$ cat src/rtl/fp16_argmax_if.sv
// Stream-in / result-out bundle for fp16_argmax; runner-up fields exist only
// when ARGMAX_RUNNERUP_EN is defined.
interface fp16_argmax_if #(
   parameter int NUM_CLASSES = 10,
   parameter int WIDTH       = 16,
   parameter int IDX_W       = $clog2(NUM_CLASSES)
);
   logic             in_valid;
   logic             in_ready;
   logic [WIDTH-1:0] in_score;
   logic             in_last;
   logic             out_valid;
   logic             out_ready;
   logic [IDX_W-1:0] out_class;
   logic [WIDTH-1:0] out_score;
   logic [IDX_W:0]   out_count;
   logic             out_nan;
`ifdef ARGMAX_RUNNERUP_EN
   logic [IDX_W-1:0] out_class2;
   logic [WIDTH-1:0] out_score2;
`endif

   modport master (
      output in_valid, in_score, in_last, out_ready,
`ifdef ARGMAX_RUNNERUP_EN
      input  out_class2, out_score2,
`endif
      input  in_ready, out_valid, out_class, out_score, out_count, out_nan
   );

   modport slave (
      input  in_valid, in_score, in_last, out_ready,
`ifdef ARGMAX_RUNNERUP_EN
      output out_class2, out_score2,
`endif
      output in_ready, out_valid, out_class, out_score, out_count, out_nan
   );
endinterface

$ cat src/rtl/fp16_argmax.sv
// Streaming FP16 argmax over NUM_CLASSES scores with a valid/ready result.
// Define ARGMAX_RUNNERUP_EN to also track the second-best score and class.
module fp16_argmax #(
   parameter int NUM_CLASSES = 10,
   parameter int WIDTH       = 16,
   parameter int IDX_W       = $clog2(NUM_CLASSES)
) (
   input logic          clk,
   input logic          rst_n,
   input logic          clear,
   fp16_argmax_if.slave bus
);
   localparam logic [IDX_W:0] FULL_COUNT = (IDX_W+1)'(NUM_CLASSES);
   localparam logic [IDX_W:0] ONE        = (IDX_W+1)'(1);

   typedef enum logic [1:0] {IDLE, COLLECT, RESULT} state_t;

   state_t           state;
   state_t           state_next;
   logic [WIDTH-1:0] best_score;
   logic [IDX_W-1:0] best_class;
   logic [IDX_W:0]   count;
   logic [IDX_W:0]   count_inc;
   logic [IDX_W-1:0] new_class;
   logic             xfer;
   logic             done;
   logic             take_result;
   logic             new_best;

   function automatic logic is_nan(input logic [WIDTH-1:0] v);
      return (v[14:10] == 5'h1F) && (v[9:0] != 10'h000);
   endfunction

   // Signed magnitude key: both zeros map to 0, infinities sit at the ends.
   function automatic logic signed [WIDTH:0] order_key(input logic [WIDTH-1:0] v);
      logic signed [WIDTH:0] mag;
      mag = {2'b00, v[WIDTH-2:0]};
      return v[WIDTH-1] ? -mag : mag;
   endfunction

   function automatic logic beats(input logic [WIDTH-1:0] a, input logic [WIDTH-1:0] b);
      if (is_nan(a)) return 1'b0;
      if (is_nan(b)) return 1'b1;
      return order_key(a) > order_key(b);
   endfunction

   assign xfer        = bus.in_valid && bus.in_ready;
   assign count_inc   = count + ONE;
   assign new_class   = count[IDX_W-1:0];
   assign done        = bus.in_last || (count_inc == FULL_COUNT);
   assign take_result = (state == RESULT) && bus.out_ready;
   assign new_best    = (state == IDLE) || beats(bus.in_score, best_score);

   assign bus.in_ready  = (state != RESULT);
   assign bus.out_valid = (state == RESULT);
   assign bus.out_class = best_class;
   assign bus.out_score = best_score;
   assign bus.out_count = count;
   assign bus.out_nan   = (state == RESULT) && is_nan(best_score);

   always_ff @(posedge clk or negedge rst_n) begin
      if (!rst_n) state <= IDLE;
      else        state <= state_next;
   end

   always_comb begin
      state_next = state;
      case (state)
         IDLE, COLLECT: if (xfer) state_next = done ? RESULT : COLLECT;
         RESULT:        if (bus.out_ready) state_next = IDLE;
         default:       state_next = IDLE;
      endcase
      if (clear) state_next = IDLE;
   end

   // The first score of a query always becomes the candidate.
   always_ff @(posedge clk or negedge rst_n) begin
      if (!rst_n) begin
         count      <= '0;
         best_score <= '0;
         best_class <= '0;
      end else if (clear) begin
         count <= '0;
      end else if (xfer) begin
         count <= count_inc;
         if (new_best) begin
            best_score <= bus.in_score;
            best_class <= new_class;
         end
      end else if (take_result) begin
         count <= '0;
      end
   end

`ifdef ARGMAX_RUNNERUP_EN
   localparam logic [WIDTH-1:0] NEG_INF = WIDTH'(16'hFC00);

   logic [WIDTH-1:0] second_score;
   logic [IDX_W-1:0] second_class;

   // A displaced maximum becomes the runner-up; otherwise only a strict win replaces it.
   always_ff @(posedge clk or negedge rst_n) begin
      if (!rst_n) begin
         second_score <= NEG_INF;
         second_class <= '0;
      end else if (clear) begin
         second_score <= NEG_INF;
         second_class <= '0;
      end else if (xfer) begin
         if (state == IDLE) begin
            second_score <= NEG_INF;
            second_class <= '0;
         end else if (new_best) begin
            second_score <= best_score;
            second_class <= best_class;
         end else if (beats(bus.in_score, second_score)) begin
            second_score <= bus.in_score;
            second_class <= new_class;
         end
      end
   end

   assign bus.out_class2 = second_class;
   assign bus.out_score2 = second_score;
`endif
endmodule

$ cat src/flat_wrapper.sv
// flat-port wrapper written by rule: the top's interface ports become plain ports
module fp16_argmax_flat 
#(
   parameter int NUM_CLASSES = 10,
   parameter int WIDTH       = 16,
   parameter int IDX_W       = $clog2(NUM_CLASSES)
)
  (clk, rst_n, clear, bus_in_valid, bus_in_score, bus_in_last, bus_out_ready, bus_in_ready, bus_out_valid, bus_out_class, bus_out_score, bus_out_count, bus_out_nan);
  fp16_argmax_if #(.NUM_CLASSES(NUM_CLASSES), .WIDTH(WIDTH), .IDX_W(IDX_W)) bus_i ();
  input logic clk;
  input logic rst_n;
  input logic clear;
  input wire logic [$bits(bus_i.in_valid)-1:0] bus_in_valid;
  input wire logic [$bits(bus_i.in_score)-1:0] bus_in_score;
  input wire logic [$bits(bus_i.in_last)-1:0] bus_in_last;
  input wire logic [$bits(bus_i.out_ready)-1:0] bus_out_ready;
  output wire logic [$bits(bus_i.in_ready)-1:0] bus_in_ready;
  output wire logic [$bits(bus_i.out_valid)-1:0] bus_out_valid;
  output wire logic [$bits(bus_i.out_class)-1:0] bus_out_class;
  output wire logic [$bits(bus_i.out_score)-1:0] bus_out_score;
  output wire logic [$bits(bus_i.out_count)-1:0] bus_out_count;
  output wire logic [$bits(bus_i.out_nan)-1:0] bus_out_nan;
  assign bus_i.in_valid = bus_in_valid;
  assign bus_i.in_score = bus_in_score;
  assign bus_i.in_last = bus_in_last;
  assign bus_i.out_ready = bus_out_ready;
  assign bus_in_ready = bus_i.in_ready;
  assign bus_out_valid = bus_i.out_valid;
  assign bus_out_class = bus_i.out_class;
  assign bus_out_score = bus_i.out_score;
  assign bus_out_count = bus_i.out_count;
  assign bus_out_nan = bus_i.out_nan;
  fp16_argmax #(.NUM_CLASSES(NUM_CLASSES), .WIDTH(WIDTH), .IDX_W(IDX_W)) u_core (.clk(clk), .rst_n(rst_n), .clear(clear), .bus(bus_i));
endmodule
$ cat config.mk
export PLATFORM = ihp-sg13g2
export DESIGN_NAME = fp16_argmax_flat
export DESIGN_NICKNAME = d
export VERILOG_FILES = /design/src/rtl/fp16_argmax_if.sv /design/src/rtl/fp16_argmax.sv /design/src/flat_wrapper.sv
export SDC_FILE = /design/constraint.sdc
export NUM_CORES = 1
export LEC_CHECK = 0
export BUFFER_PORTS_ARGS = -buffer_cell sg13g2_buf_2
export CORE_MARGIN = 30
export CORE_UTILIZATION = 44
export CTS_CLUSTER_SIZE = 6
export DETAILED_ROUTE_END_ITERATION = 10
export GPL_TIMING_DRIVEN = 1
export PLACE_DENSITY = 0.74
export SLEW_MARGIN = 20
export SYNTH_ARGS = -nofsm -noshare
export SYNTH_HDL_FRONTEND = slang
export SYNTH_SLANG_ARGS = --single-unit
$ cat constraint.sdc
create_clock -name clk -period 2.3 [get_ports clk]
set_clock_uncertainty 0.2 [all_clocks]
set_input_delay 0.115 -clock clk [delete_from_list [all_inputs] [get_ports clk]]
set_output_delay 0.115 -clock clk [all_outputs]
set_load 0.005 [all_outputs]
---- Word level (Yosys, flattened, before mapping) ----
Index checks and enable logic that the tools add are counted.
cells by class
  $add $sub $neg .......................... 3
  multiplexer cells ....................... 17
  order comparisons ....................... 1
  equality and inequality tests ........... 8
  reduce and logical (&&, ||, !) cells .... 14
  bitwise gates (word level) .............. 1
operator list
  cell                                                   count
  2-to-1 mux 17 bit                                      2
  negator 15 -> 17 bit                                   2
  nonzero test 10 bit                                    2
  greater-than comparator 17 bit                         1
  2-to-1 mux 5 bit                                       3
  == test 5 bit, second input constant                   2
  2-to-1 mux 2 bit                                       4
  2-to-1 mux 1 bit                                       7
  adder 5 x 1 -> 5 bit, second input constant            1
  == test 5 x 4 -> 1 bit, second input constant          1
  logical AND 1 bit                                      5
  case mux 2 bit (2 select lines)                        1
  inequality test 3 x 2 -> 1 bit, second input constant  1
  inequality test 3 bit, second input constant           1
  AND reduction 3 bit                                    1
  nonzero test 3 bit                                     1
  == test 2 x 1 -> 1 bit, second input constant          1
  == test 2 bit, second input constant                   1
  zero test 2 bit                                        1
  logical OR 1 bit                                       2
  inequality test 2 bit, second input constant           1
  AND reduction 2 bit                                    1
  OR reduction 2 bit                                     1
  inverter 1 bit                                         1
word-level totals
  input port bits ......................... 22
  register bits after elaboration ......... 27
  word-level logic and storage cells ...... 48

---- Logic depth before layout (Yosys ltp) ----
Gate-level depths: netlist (run 1).
  depth in word-level cells ............... 8
  gate-level depth with buffers ........... 14
  gate-level depth less buffers ........... 10

---- Worst setup path before layout (run 1) ----
No wires, ideal clock.
  kind .................................... register -> register
  start point ............................. register u_core.best_score[1], in the netlist u_core.bus.out_score[1]
  end point ............................... register u_core.best_score[4], in the netlist u_core.bus.out_score[4]
  slack ................................... 0.123 ns
  buffers on the path ..................... 4
  stages on the path, launching flop included .. 15
  arrival ................................. 1.855 ns
  clock period less this slack ............ 2.177 ns
  required time ........................... 1.978 ns
  setup time .............................. 0.122 ns
  cells stage by stage .................... dfrbpq_1 -> buf_4 -> or4_1 -> buf_4 -> or4_1 -> a221oi_1 -> buf_2 -> mux2_1 -> a22oi_1 -> a21oi_1 -> and3_1 -> nand4_1 -> nand3_1 -> buf_8 -> mux2_1
on the way
  cells in the longest elaborated chain, start to end .. 8
RTL lines
  what                                                                          line               text
  start, declared                                                               fp16_argmax.sv:20  logic [WIDTH-1:0] best_score;
  start signal, assigned                                                        fp16_argmax.sv:87  best_score <= bus.in_score;
  parallel branches: the longest is 4 deep, another holds negator 15 -> 17 bit  --
  2-to-1 mux 1 bit *                                                            fp16_argmax.sv:44  return order_key(a) > order_key(b);
  2-to-1 mux 1 bit *                                                            fp16_argmax.sv:43  if (is_nan(b)) return 1'b1;
  logical OR 1 bit *                                                            fp16_argmax.sv:52  assign new_best = (state == IDLE) || beats(bus.in_score, best_score);
  AND reduction 3 bit (no line) *                                               --
Mark *: on every way between the ends. The select of a mux whose other input is x is not followed.
A chain may end at the register's enable or synchronous reset.

---- Final worst setup path (run 1) ----
  start point ............................. register u_core.best_score[1], in the netlist u_core.bus.out_score[1]
  end point ............................... register u_core.best_score[12], in the netlist u_core.bus.out_score[12]
The elaborated chain is that of the path after synthesis.

==> results of run 1 <==
==> cell usage after synthesis, types with 2 or more instances <==
| master | instances | area [um^2] |
|---|---|---|
| xor2_1 | 8 | 116 |
| buf_8 | 4 | 94.3 |
| nand3_1 | 14 | 127 |
| a21oi_1 | 22 | 200 |
| or2_1 | 4 | 36.3 |
| nand3b_1 | 6 | 76.2 |
| a22oi_1 | 10 | 108 |
| o21ai_1 | 32 | 290 |
| nor3_1 | 12 | 109 |
| xnor2_1 | 17 | 247 |
| nor2_1 | 31 | 225 |
| nor4_2 | 3 | 65.3 |
| and3_1 | 4 | 50.8 |
| inv_1 | 15 | 81.6 |
| mux2_1 | 24 | 435 |
| a21o_1 | 6 | 76.2 |
| dfrbpq_1 | 27 | 1320 |
| buf_4 | 3 | 43.5 |
| buf_1 | 9 | 65.3 |
| a221oi_1 | 7 | 102 |
| buf_2 | 3 | 27.2 |
| nand4_1 | 6 | 65.3 |
| nand2b_1 | 9 | 81.6 |
| or4_1 | 4 | 58.1 |
| nor2b_1 | 10 | 90.7 |
| and4_1 | 2 | 29.0 |
| nand2_1 | 15 | 109 |
| or3_1 | 2 | 25.4 |
| nor4_1 | 5 | 54.4 |
| and2_1 | 13 | 118 |
==> registers in the layout, indices dropped and copies added (netlist names) <==
name                  flops
u_core.bus.out_class      4
u_core.bus.out_count      5
u_core.bus.out_score     16
u_core.state              2
==> power groups by stage <==
stage / clock (mW) / sequential, mW / combinational [mW]
after floorplan: 0 / 0.983 / 0.990
after detailed placement: 0 / 0.964 / 1.44
after CTS: 0.184 / 0.960 / 1.51
after global routing: 0.200 / 0.977 / 1.69
after global placement: 0 / 0.960 / 1.40
final: 0.183 / 0.963 / 1.55
==> repair_timing <==
item                                   4_1_cts  5_1_grt
endpoints found under the hold margin       14        0
gates resized for setup                      4        5
hold buffers                                10        0
pin swaps                                    5        7
setup endpoints to repair                   20       20
setup buffers                                7        0
==> final cells by class <==
| cell class | instances | area share |
|---|---|---|
| sequential | 27 | 0.236 |
| multi-input combinational | 267 | 0.520 |
| clock buffer | 5 | 0.0129 |
| inverter | 15 | 0.0145 |
| timing repair buffer | 130 | 0.215 |
| clock inverter | 1 | 0.000970 |
==> logic make-up (layout without fill, tap and decap cells) <==
logic type / after synthesis / after routing / share of synthesized area
compound gates: 77 / 77 / 0.171
buf+inv: 34 / 151 / 0.0687
flops: 27 / 27 / 0.291
simple gates: 141 / 141 / 0.293
mux: 24 / 24 / 0.0959
xor+xnor: 25 / 25 / 0.0799
==> worst paths after layout <==
check	from	to	slack (ns)	cells past startpoint
worst max-delay path	u_core.bus.out_score[1]	u_core.bus.out_score[12]	0.008	14
worst min-delay path	bus_out_ready	u_core.state[1]	0.01	4
worst max register to register	u_core.bus.out_score[1]	u_core.bus.out_score[12]	0.008	14
worst min register to register	u_core.state[1]	u_core.state[0]	0.10	1
max in group asynchronous	rst_n	u_core.bus.out_count[4]	1.07	4
min in group asynchronous	rst_n	u_core.state[1]	0.34	2
==> critical path, delay by kind of cell (launching register included) <==
kind / cells / cell delay, ns
compound gates: 3 / 0.32
flops: 1 / 0.20
buf+inv: 4 / 0.42
mux: 2 / 0.26
simple gates: 5 / 0.76
==> layout by cell type (no fill, tap or decap), drive strengths merged, types with 7 or more instances in the layout <==
master,Yosys,routed
inv,15,16
nand2,15,15
nor2,31,31
and2,13,13
nor3,12,12
a22oi,10,10
mux2,24,24
a221oi,7,7
nor2b,10,10
dlygate4sd3,0,10
nand2b,9,9
nor4,8,8
buf,19,125
a21oi,22,22
xor2,8,8
nand3,14,14
dfrbpq,27,27
xnor2,17,17
o21ai,32,32
==> through the flow <==
stage | setup slack [ns] | hold WS, ns
floorplan | 0.123 | -0.0322
global placement | -0.122 | 0.0675
detailed placement | -0.156 | 0.0687
CTS | -0.0158 | 0.00182
global route | -0.131 | 0.0132
finish | 0.00802 | 0.0101
==> layer usage <==
layer,GRT usage,up-vias
Metal5,0,-
Metal4,0.000517,0
Metal3,0.0879,88
Metal2,0.144,1274
Metal1,-,1422
==> metrics.cfg, run 1 <==
[clock_network]
clock_path_buffers = 2
clock_latency_ns = 0.20
clk_pin_slew_ns = 0.05
cts_buffers = 5
numClockSinks = 27
clockRootBuffer = buf_4
htree_num_levels = 2
cts_tree = done

[setup_path]
path_max_fanout = 8
path_class = reg -> reg
crit_path_start_kind = register
crit_chain = or4_1 > buf_1 > or4_1 > a221oi_1 > buf_2 > mux2_1 > a22oi_1 > a21oi_1 > and3_1 > nand4_1 > nand3_1 > buf_4 > buf_8 > mux2_1
worstPathRequired_ns = 2.18
arrival_ns = 2.17
slowest_delay_ns = 0.25
cp-end-kind = register
critPathSlowestCell = or4_1

[drt]
drc = 0
dr.max_layer_used = Metal4
dr.pass1.iters = 4
drt_iter0_markers = 129
wirelength_mm = 11.1
route.metal4.wl_um = 441
vias_per_cell = 6.26
drt-metal2-wl_mm = 5.85
wl_metal3_mm = 4.85
via_count = 2784
wl_per_cell_um = 25.1
antenna_left = 0

[power_and_ir_drop]
power_mw = 2.70
powerDensity_mw_per_mm2 = 481
ir_drop_mv = 6.76
switching_share = 0.355
p_int_mw = 1.74
leakage_nw = 298
comb_power_share = 0.575
clockPowerShare = 0.068
switching_power_uw = 956
power_frac_seq = 0.357

[floorplan]
die_area_mm2 = 0.0261
die_y_um = 162
rows = 26
coreArea_mm2 = 0.00995
start_util = 0.456
die_w_um = 162
io_pins = 50
nWellTaps = 0

[synth]
synth_ff_type = dfrbpq_1
ys_ff_latch = 27
syn-num-nets = 350
ys_seq_area_frac = 0.291
yosysUniqueCellTypes = 31
netlist_instances = 328
yosys_warnings = 1
synth_area_mm2 = 0.00454
avgSynthCellArea_um2 = 13.8

[timing]
slew_headroom = 0.903
drv_fanout = 0
hold_viol = 0
setup-violations-final = 0
maxSlewViolCount = 0
fmax_ghz = 0.436
tns_ns = 0
worst_slew_pin_slew_ns = 0.244
grt_setup_unrepaired = true
post-route-period-util = 0.997
fin_crit_ns = 2.29

[global_routing]
track_usage = 0.0566
antenna_found_initial = 0
grt_pass1_vias = 2674
grt_pass1_wl_mm = 17.3
grt_max_degree = 9
grt_overflow_total = 0

[run_status]
status = complete, no violations

[placed_design]
place_inst = 422
port_buffers = 49
dpl.hpwl_mm = 9.14
gp_congestion = 0.520
placed_area_mm2 = 0.00525

[finish]
seq_area_mm2 = 0.00133
postLayoutCoreUtil = 0.564
final_cells = 445
drive_above_1_share = 0.164
final_nets = 468
syn_to_final_growth_pct = 23.6
final_area_mm2 = 0.00561
diodes = 0
nFillCells = 580
multiInputGateArea_mm2 = 0.00292

[hold_path]
hold_path.class = in -> reg

[job]
cap_violations = 0

Note: power is estimated with default switching activity, not from simulation.
==> inputs of run 2 (changes only) <==
- BUFFER_PORTS_ARGS: -buffer_cell sg13g2_buf_2 -> not set
- DONT_BUFFER_PORTS: not set -> 1
- PLACE_DENSITY: 0.74 -> 0.68
- SLEW_MARGIN: 20 -> not set
==> run 2 against run 1 <==
  * The flow now finishes with violations (negative setup slack)
  * Final area decreased by 5.8%
  * Wire length increased by 0.11%
  * Flip-flop and latch count unchanged
  * Die area unchanged
  * Fmax decreased by 0.76%
  * Largest cell class unchanged
  * Clock-buffer cell count unchanged
  * Global-route usage decreased by 0.13 points
==> metrics.cfg, run 2 (same netlist as run 1, synthesis figures left out) <==
[clock_network]
clock_path_buffers = 2
clk_pin_slew_ns = 0.05
cts_tree = done
clockRootBuffer = buf_4
htree_num_levels = 2
cts_buffers = 5
numClockSinks = 27
clock_latency_ns = 0.20

[drt]
via_count = 2595
vias_per_cell = 6.50
antenna_left = 0
dr.pass1.iters = 4
drc = 0
wl_per_cell_um = 28.0
wirelength_mm = 11.2
drt_iter0_markers = 152

[floorplan]
die_y_um = 162
start_util = 0.456
nWellTaps = 0
rows = 26
die_area_mm2 = 0.0261
io_pins = 50
die_w_um = 162
coreArea_mm2 = 0.00995

[power_and_ir_drop]
p_int_mw = 1.68
powerDensity_mw_per_mm2 = 495
switching_share = 0.356
power_frac_seq = 0.366
comb_power_share = 0.564
leakage_nw = 310
switching_power_uw = 931
ir_drop_mv = 5.81
clockPowerShare = 0.070

[placed_design]
place_inst = 361
port_buffers = 0
dpl.hpwl_mm = 8.50
placed_area_mm2 = 0.00471
gp_congestion = 0.511
place_ws_ns = -0.113

[run_status]
status = complete, but fails checks
violations = negative setup slack

[finish]
final_common_cell = buf_1
syn_to_final_growth_pct = 16.4
drive_above_1_share = 0.0501
diodes = 0
final_nets = 422
final_cells = 399
layout_common_cells = buf_1 (54), o21ai_1 (32), nor2_1 (31)
largest_reg_flops = 16
final_area_mm2 = 0.00529

[global_routing]
antenna_found_initial = 0
grt_overflow_total = 0
grt_max_degree = 28
track_usage = 0.0553
grt_pass1_wl_mm = 16.6
grt_pass1_vias = 2484

[setup_path]
cp-end-kind = register
path_max_fanout = 6
worstPathRequired_ns = 2.18
path_class = reg -> reg
crit_path_start_kind = register
arrival_ns = 2.19

[timing]
post-route-period-util = 1.00
maxSlewViolCount = 0
hold_slack_ns = 0.0518
slew_headroom = 0.866
drv_fanout = 0
fmax_ghz = 0.433
setup-violations-final = 13
hold_viol = 0
grt_setup_unrepaired = true
setup_ws_ns = -0.00942
worst_slew_pin_slew_ns = 0.335
fin_crit_ns = 2.31

[job]
cap_violations = 0

[hold_path]
hold_path.class = in -> reg

==> run 2: cell count changes in the layout (fill, tap and decap cells not counted), sizes merged <==
| cell | change |
|---|---|
| buf | -57 |
| dlygate4sd3 | +11 |
==> run 2: cell type report <==
| type | count | area [um^2] |
|---|---|---|
| Fill cell | 615 | 4670 |
| Inverter | 15 | 81.6 |
| Timing Repair Buffer | 84 | 894 |
| Clock inverter | 1 | 5.44 |
| Multi-Input combinational cell | 267 | 2910 |
| Sequential cell | 27 | 1330 |
| Clock buffer | 5 | 72.6 |
==> run 2: per-layer routing <==
metal	GRT usage	wire [um]	vias to the layer above
Metal3	0.0875	5070	57
Metal4	0	249	0
Metal2	0.139	5840	1206
Metal5	0	0	-
Metal1	-	-	1332
==> run 2: repair_timing <==
action | 4_1_cts | 5_1_grt
resized for setup | 6 | 5
endpoints found under the hold margin | 50 | 0
setup endpoints to repair | 20 | 20
hold buffers | 21 | 0
pin swaps | 4 | 5
setup buffers | 5 | 2
==> run 2: final timing paths <==
path	depth (start not counted)	startpoint	slack (ns)	end
worst max-delay path	12	u_core.bus.out_score[0]	-0.009	u_core.bus.out_score[5]
worst min-delay path	5	bus_in_valid	0.05	u_core.bus.out_count[1]
worst max register to register	12	u_core.bus.out_score[0]	-0.009	u_core.bus.out_score[5]
worst min register to register	1	u_core.state[1]	0.09	u_core.state[0]
max in group asynchronous	3	rst_n	1.22	u_core.bus.out_class[3]
min in group asynchronous	2	rst_n	0.39	u_core.bus.out_score[3]
==> run 2: worst max-delay path, cell delays in order, from the launching register on <==
cell	delay, ns
dfrbpq_2	0.19
or4_1	0.25
or4_1	0.23
a221oi_1	0.29
mux2_1	0.17
a22oi_1	0.08
a21oi_1	0.11
and3_1	0.13
nand4_1	0.11
nand3_1	0.07
buf_4	0.12
buf_8	0.09
mux2_1	0.15
==> run 2: power by group through the flow <==
stage / sequential (mW) / combinational (mW) / clock, mW
CTS: 0.965 / 1.41 / 0.187
detailed placement: 0.971 / 1.31 / 0
global placement: 0.968 / 1.29 / 0
floorplan: 0.983 / 0.990 / 0
global route: 0.972 / 1.60 / 0.202
finish: 0.957 / 1.48 / 0.183
==> run 2: metrics by stage <==
step | TNS, ns | power [mW] | utilization
3_3_place_gp | -0.354 | 2.25 | 0.473
5_1_grt | -2.07 | 2.77 | 0.531
6_report | -0.0699 | 2.62 | 0.531
3_5_place_dp | -1.80 | 2.28 | 0.473
2_1_floorplan | 0 | 1.97 | -
4_1_cts | -0.480 | 2.56 | 0.523
==> inputs of run 3 (changes only) <==
- PLACE_DENSITY: 0.68 -> 0.69
- REMOVE_ABC_BUFFERS: not set -> 1
==> run 3 against run 2 <==
  * The flow still finishes with violations (negative setup slack)
  * Worst setup slack worse by 0.041 ns
  * Die area stayed put
  * Register-to-register slack worse by 0.04 ns
  * Critical endpoint is now u_core.bus.out_score[12]
  * Cell count is 2.0% higher
  * Flip-flop and latch count stayed put
  * Wire length is 6.7% higher
  * Global-route usage is 0.32 points higher
  * Via count is 1.4% higher
  * Total power is 1.5% higher
  * Critical path type unchanged
==> metrics.cfg, run 3 (same netlist as run 1, synthesis figures left out) <==
[run_status]
status = complete, but fails checks
violations = negative setup slack

[finish]
nFillCells = 588
seq_area_mm2 = 0.00133
largest_reg_flops = 16
multiInputGateArea_mm2 = 0.00293
diodes = 0
final_nets = 430
final_common_cell = buf_1
drive_above_1_share = 0.0786
layout_common_cells = buf_1 (55), o21ai_1 (32), nor2_1 (31)
syn_to_final_growth_pct = 18.5

[setup_path]
arrival_ns = 2.23
crit_path_start_kind = register
r2r_cells = 17
rr_startpoint = u_core.bus.out_score[3]
reg2reg_slack_ns = -0.05
cp-endpoint = u_core.bus.out_score[12]
cp-end-kind = register
crit_start = u_core.bus.out_score[3]
r2r-end = u_core.bus.out_score[12]
path_class = reg -> reg
path_max_fanout = 8
worstPathRequired_ns = 2.18

[global_routing]
grt_overflow_total = 0
grt_pass1_vias = 2519
antenna_found_initial = 0
use_metal3 = 0.0890
busiest_layer = Metal2
grt_pass1_wl_mm = 17.4
track_usage = 0.0585
grt_util_metal4 = 0.00138
use_metal2 = 0.151
grt_max_degree = 28

[timing]
setup_ws_ns = -0.0501
slew_headroom = 0.870
setup-violations-final = 20
hold_slack_ns = 0.0124
post-route-period-util = 1.02
fin_crit_ns = 2.35
fmax_ghz = 0.426
drv_fanout = 0
grt_setup_unrepaired = true
maxSlewViolCount = 0
worst_slew_pin_slew_ns = 0.325
hold_viol = 0

[hold_path]
hold_path.class = in -> reg
min_path_cells = 4
holdCritStartpoint = clear

[clock_network]
clockRootBuffer = buf_4
clk_pin_slew_ns = 0.05
cts_tree = done
clock_latency_ns = 0.20
numClockSinks = 27
cts_buffers = 5
htree_num_levels = 2
clock_path_buffers = 2

[drt]
drc = 0
dr.pass1.iters = 4
antenna_left = 0
vias_per_cell = 6.47
wirelength_mm = 11.9
via_count = 2632
drt_iter0_markers = 228
wl_per_cell_um = 29.3

[floorplan]
die_w_um = 162
io_pins = 50
nWellTaps = 0
die_area_mm2 = 0.0261
rows = 26
start_util = 0.456
coreArea_mm2 = 0.00995
die_y_um = 162

[placed_design]
gp_congestion = 0.539
port_buffers = 0
place_ws_ns = -0.109
dpl.hpwl_mm = 8.94

[job]
cap_violations = 0

[power_and_ir_drop]
leakage_nw = 312
powerDensity_mw_per_mm2 = 494
ir_drop_mv = 4.20

-- run 3: cell count changes in the layout (fill, tap and decap cells not counted), sizes merged --
cell	before	now
buf	68	76
-- run 3: report_power, final --
group          internal [mW]  switching [mW]  total [mW]
logic                  0.763           0.752        1.52
registers              0.867          0.0939       0.961
clock network         0.0818          0.0975       0.180
-- run 3: how the worst min path moves through the flow --
stage / to
final: u_core.bus.out_count[1]
after global routing: u_core.bus.out_count[1]
after CTS: u_core.bus.out_count[1]
after detailed placement: u_core.state[1]
after global placement: u_core.state[1]
after floorplan: u_core.state[1]
-- run 3: worst max-delay path: stages, from the launching register on --
cell and delay [ns]:
dfrbpq_2 0.20, buf_1 0.07, or4_1 0.24, buf_1 0.09, or4_1 0.20, a221oi_1 0.14, buf_2 0.12, buf_1 0.08
buf_1 0.08, nand2_1 0.06, a22oi_1 0.10, a21oi_2 0.09, and3_1 0.08, nand4_1 0.05, nand3_1 0.08, buf_4 0.11
buf_8 0.09, mux2_1 0.13
-- run 3: stage by stage --
stage	TNS (ns)	power (mW)	utilization	cell area, um^2	instances
after floorplan	-9.55	1.88	-	4310	309
after global routing	-3.18	2.82	0.540	5380	407
after CTS	-0.424	2.61	0.531	5280	399
after detailed placement	-1.84	2.30	0.475	4730	364
final	-0.747	2.66	0.540	5380	407
after global placement	-1.88	2.27	0.475	4730	364
-- run 3: layout make-up --
cell class              instances  area share
multi-input cells             267       0.545
repair buffers                 92       0.178
clock inverters                 1     0.00101
flip-flops and latches         27       0.247
inverters                      15      0.0152
clock buffers                   5      0.0135
-- run 3: metal layers --
| metal | vias to the layer above | wire length, um |
|---|---|---|
| Metal5 | - | 0 |
| Metal4 | 0 | 483 |
| Metal3 | 89 | 5110 |
| Metal2 | 1198 | 6320 |
| Metal1 | 1345 | - |
-- run 3: what timing repair did --
| item | in CTS | in global routing |
|---|---|---|
| setup buffers | 8 | 4 |
| resized for setup | 7 | 9 |
| hold endpoints to repair | 50 | 0 |
| endpoints found under the setup margin | 20 | 20 |
| pin swaps | 9 | 9 |
| hold buffers | 21 | 0 |
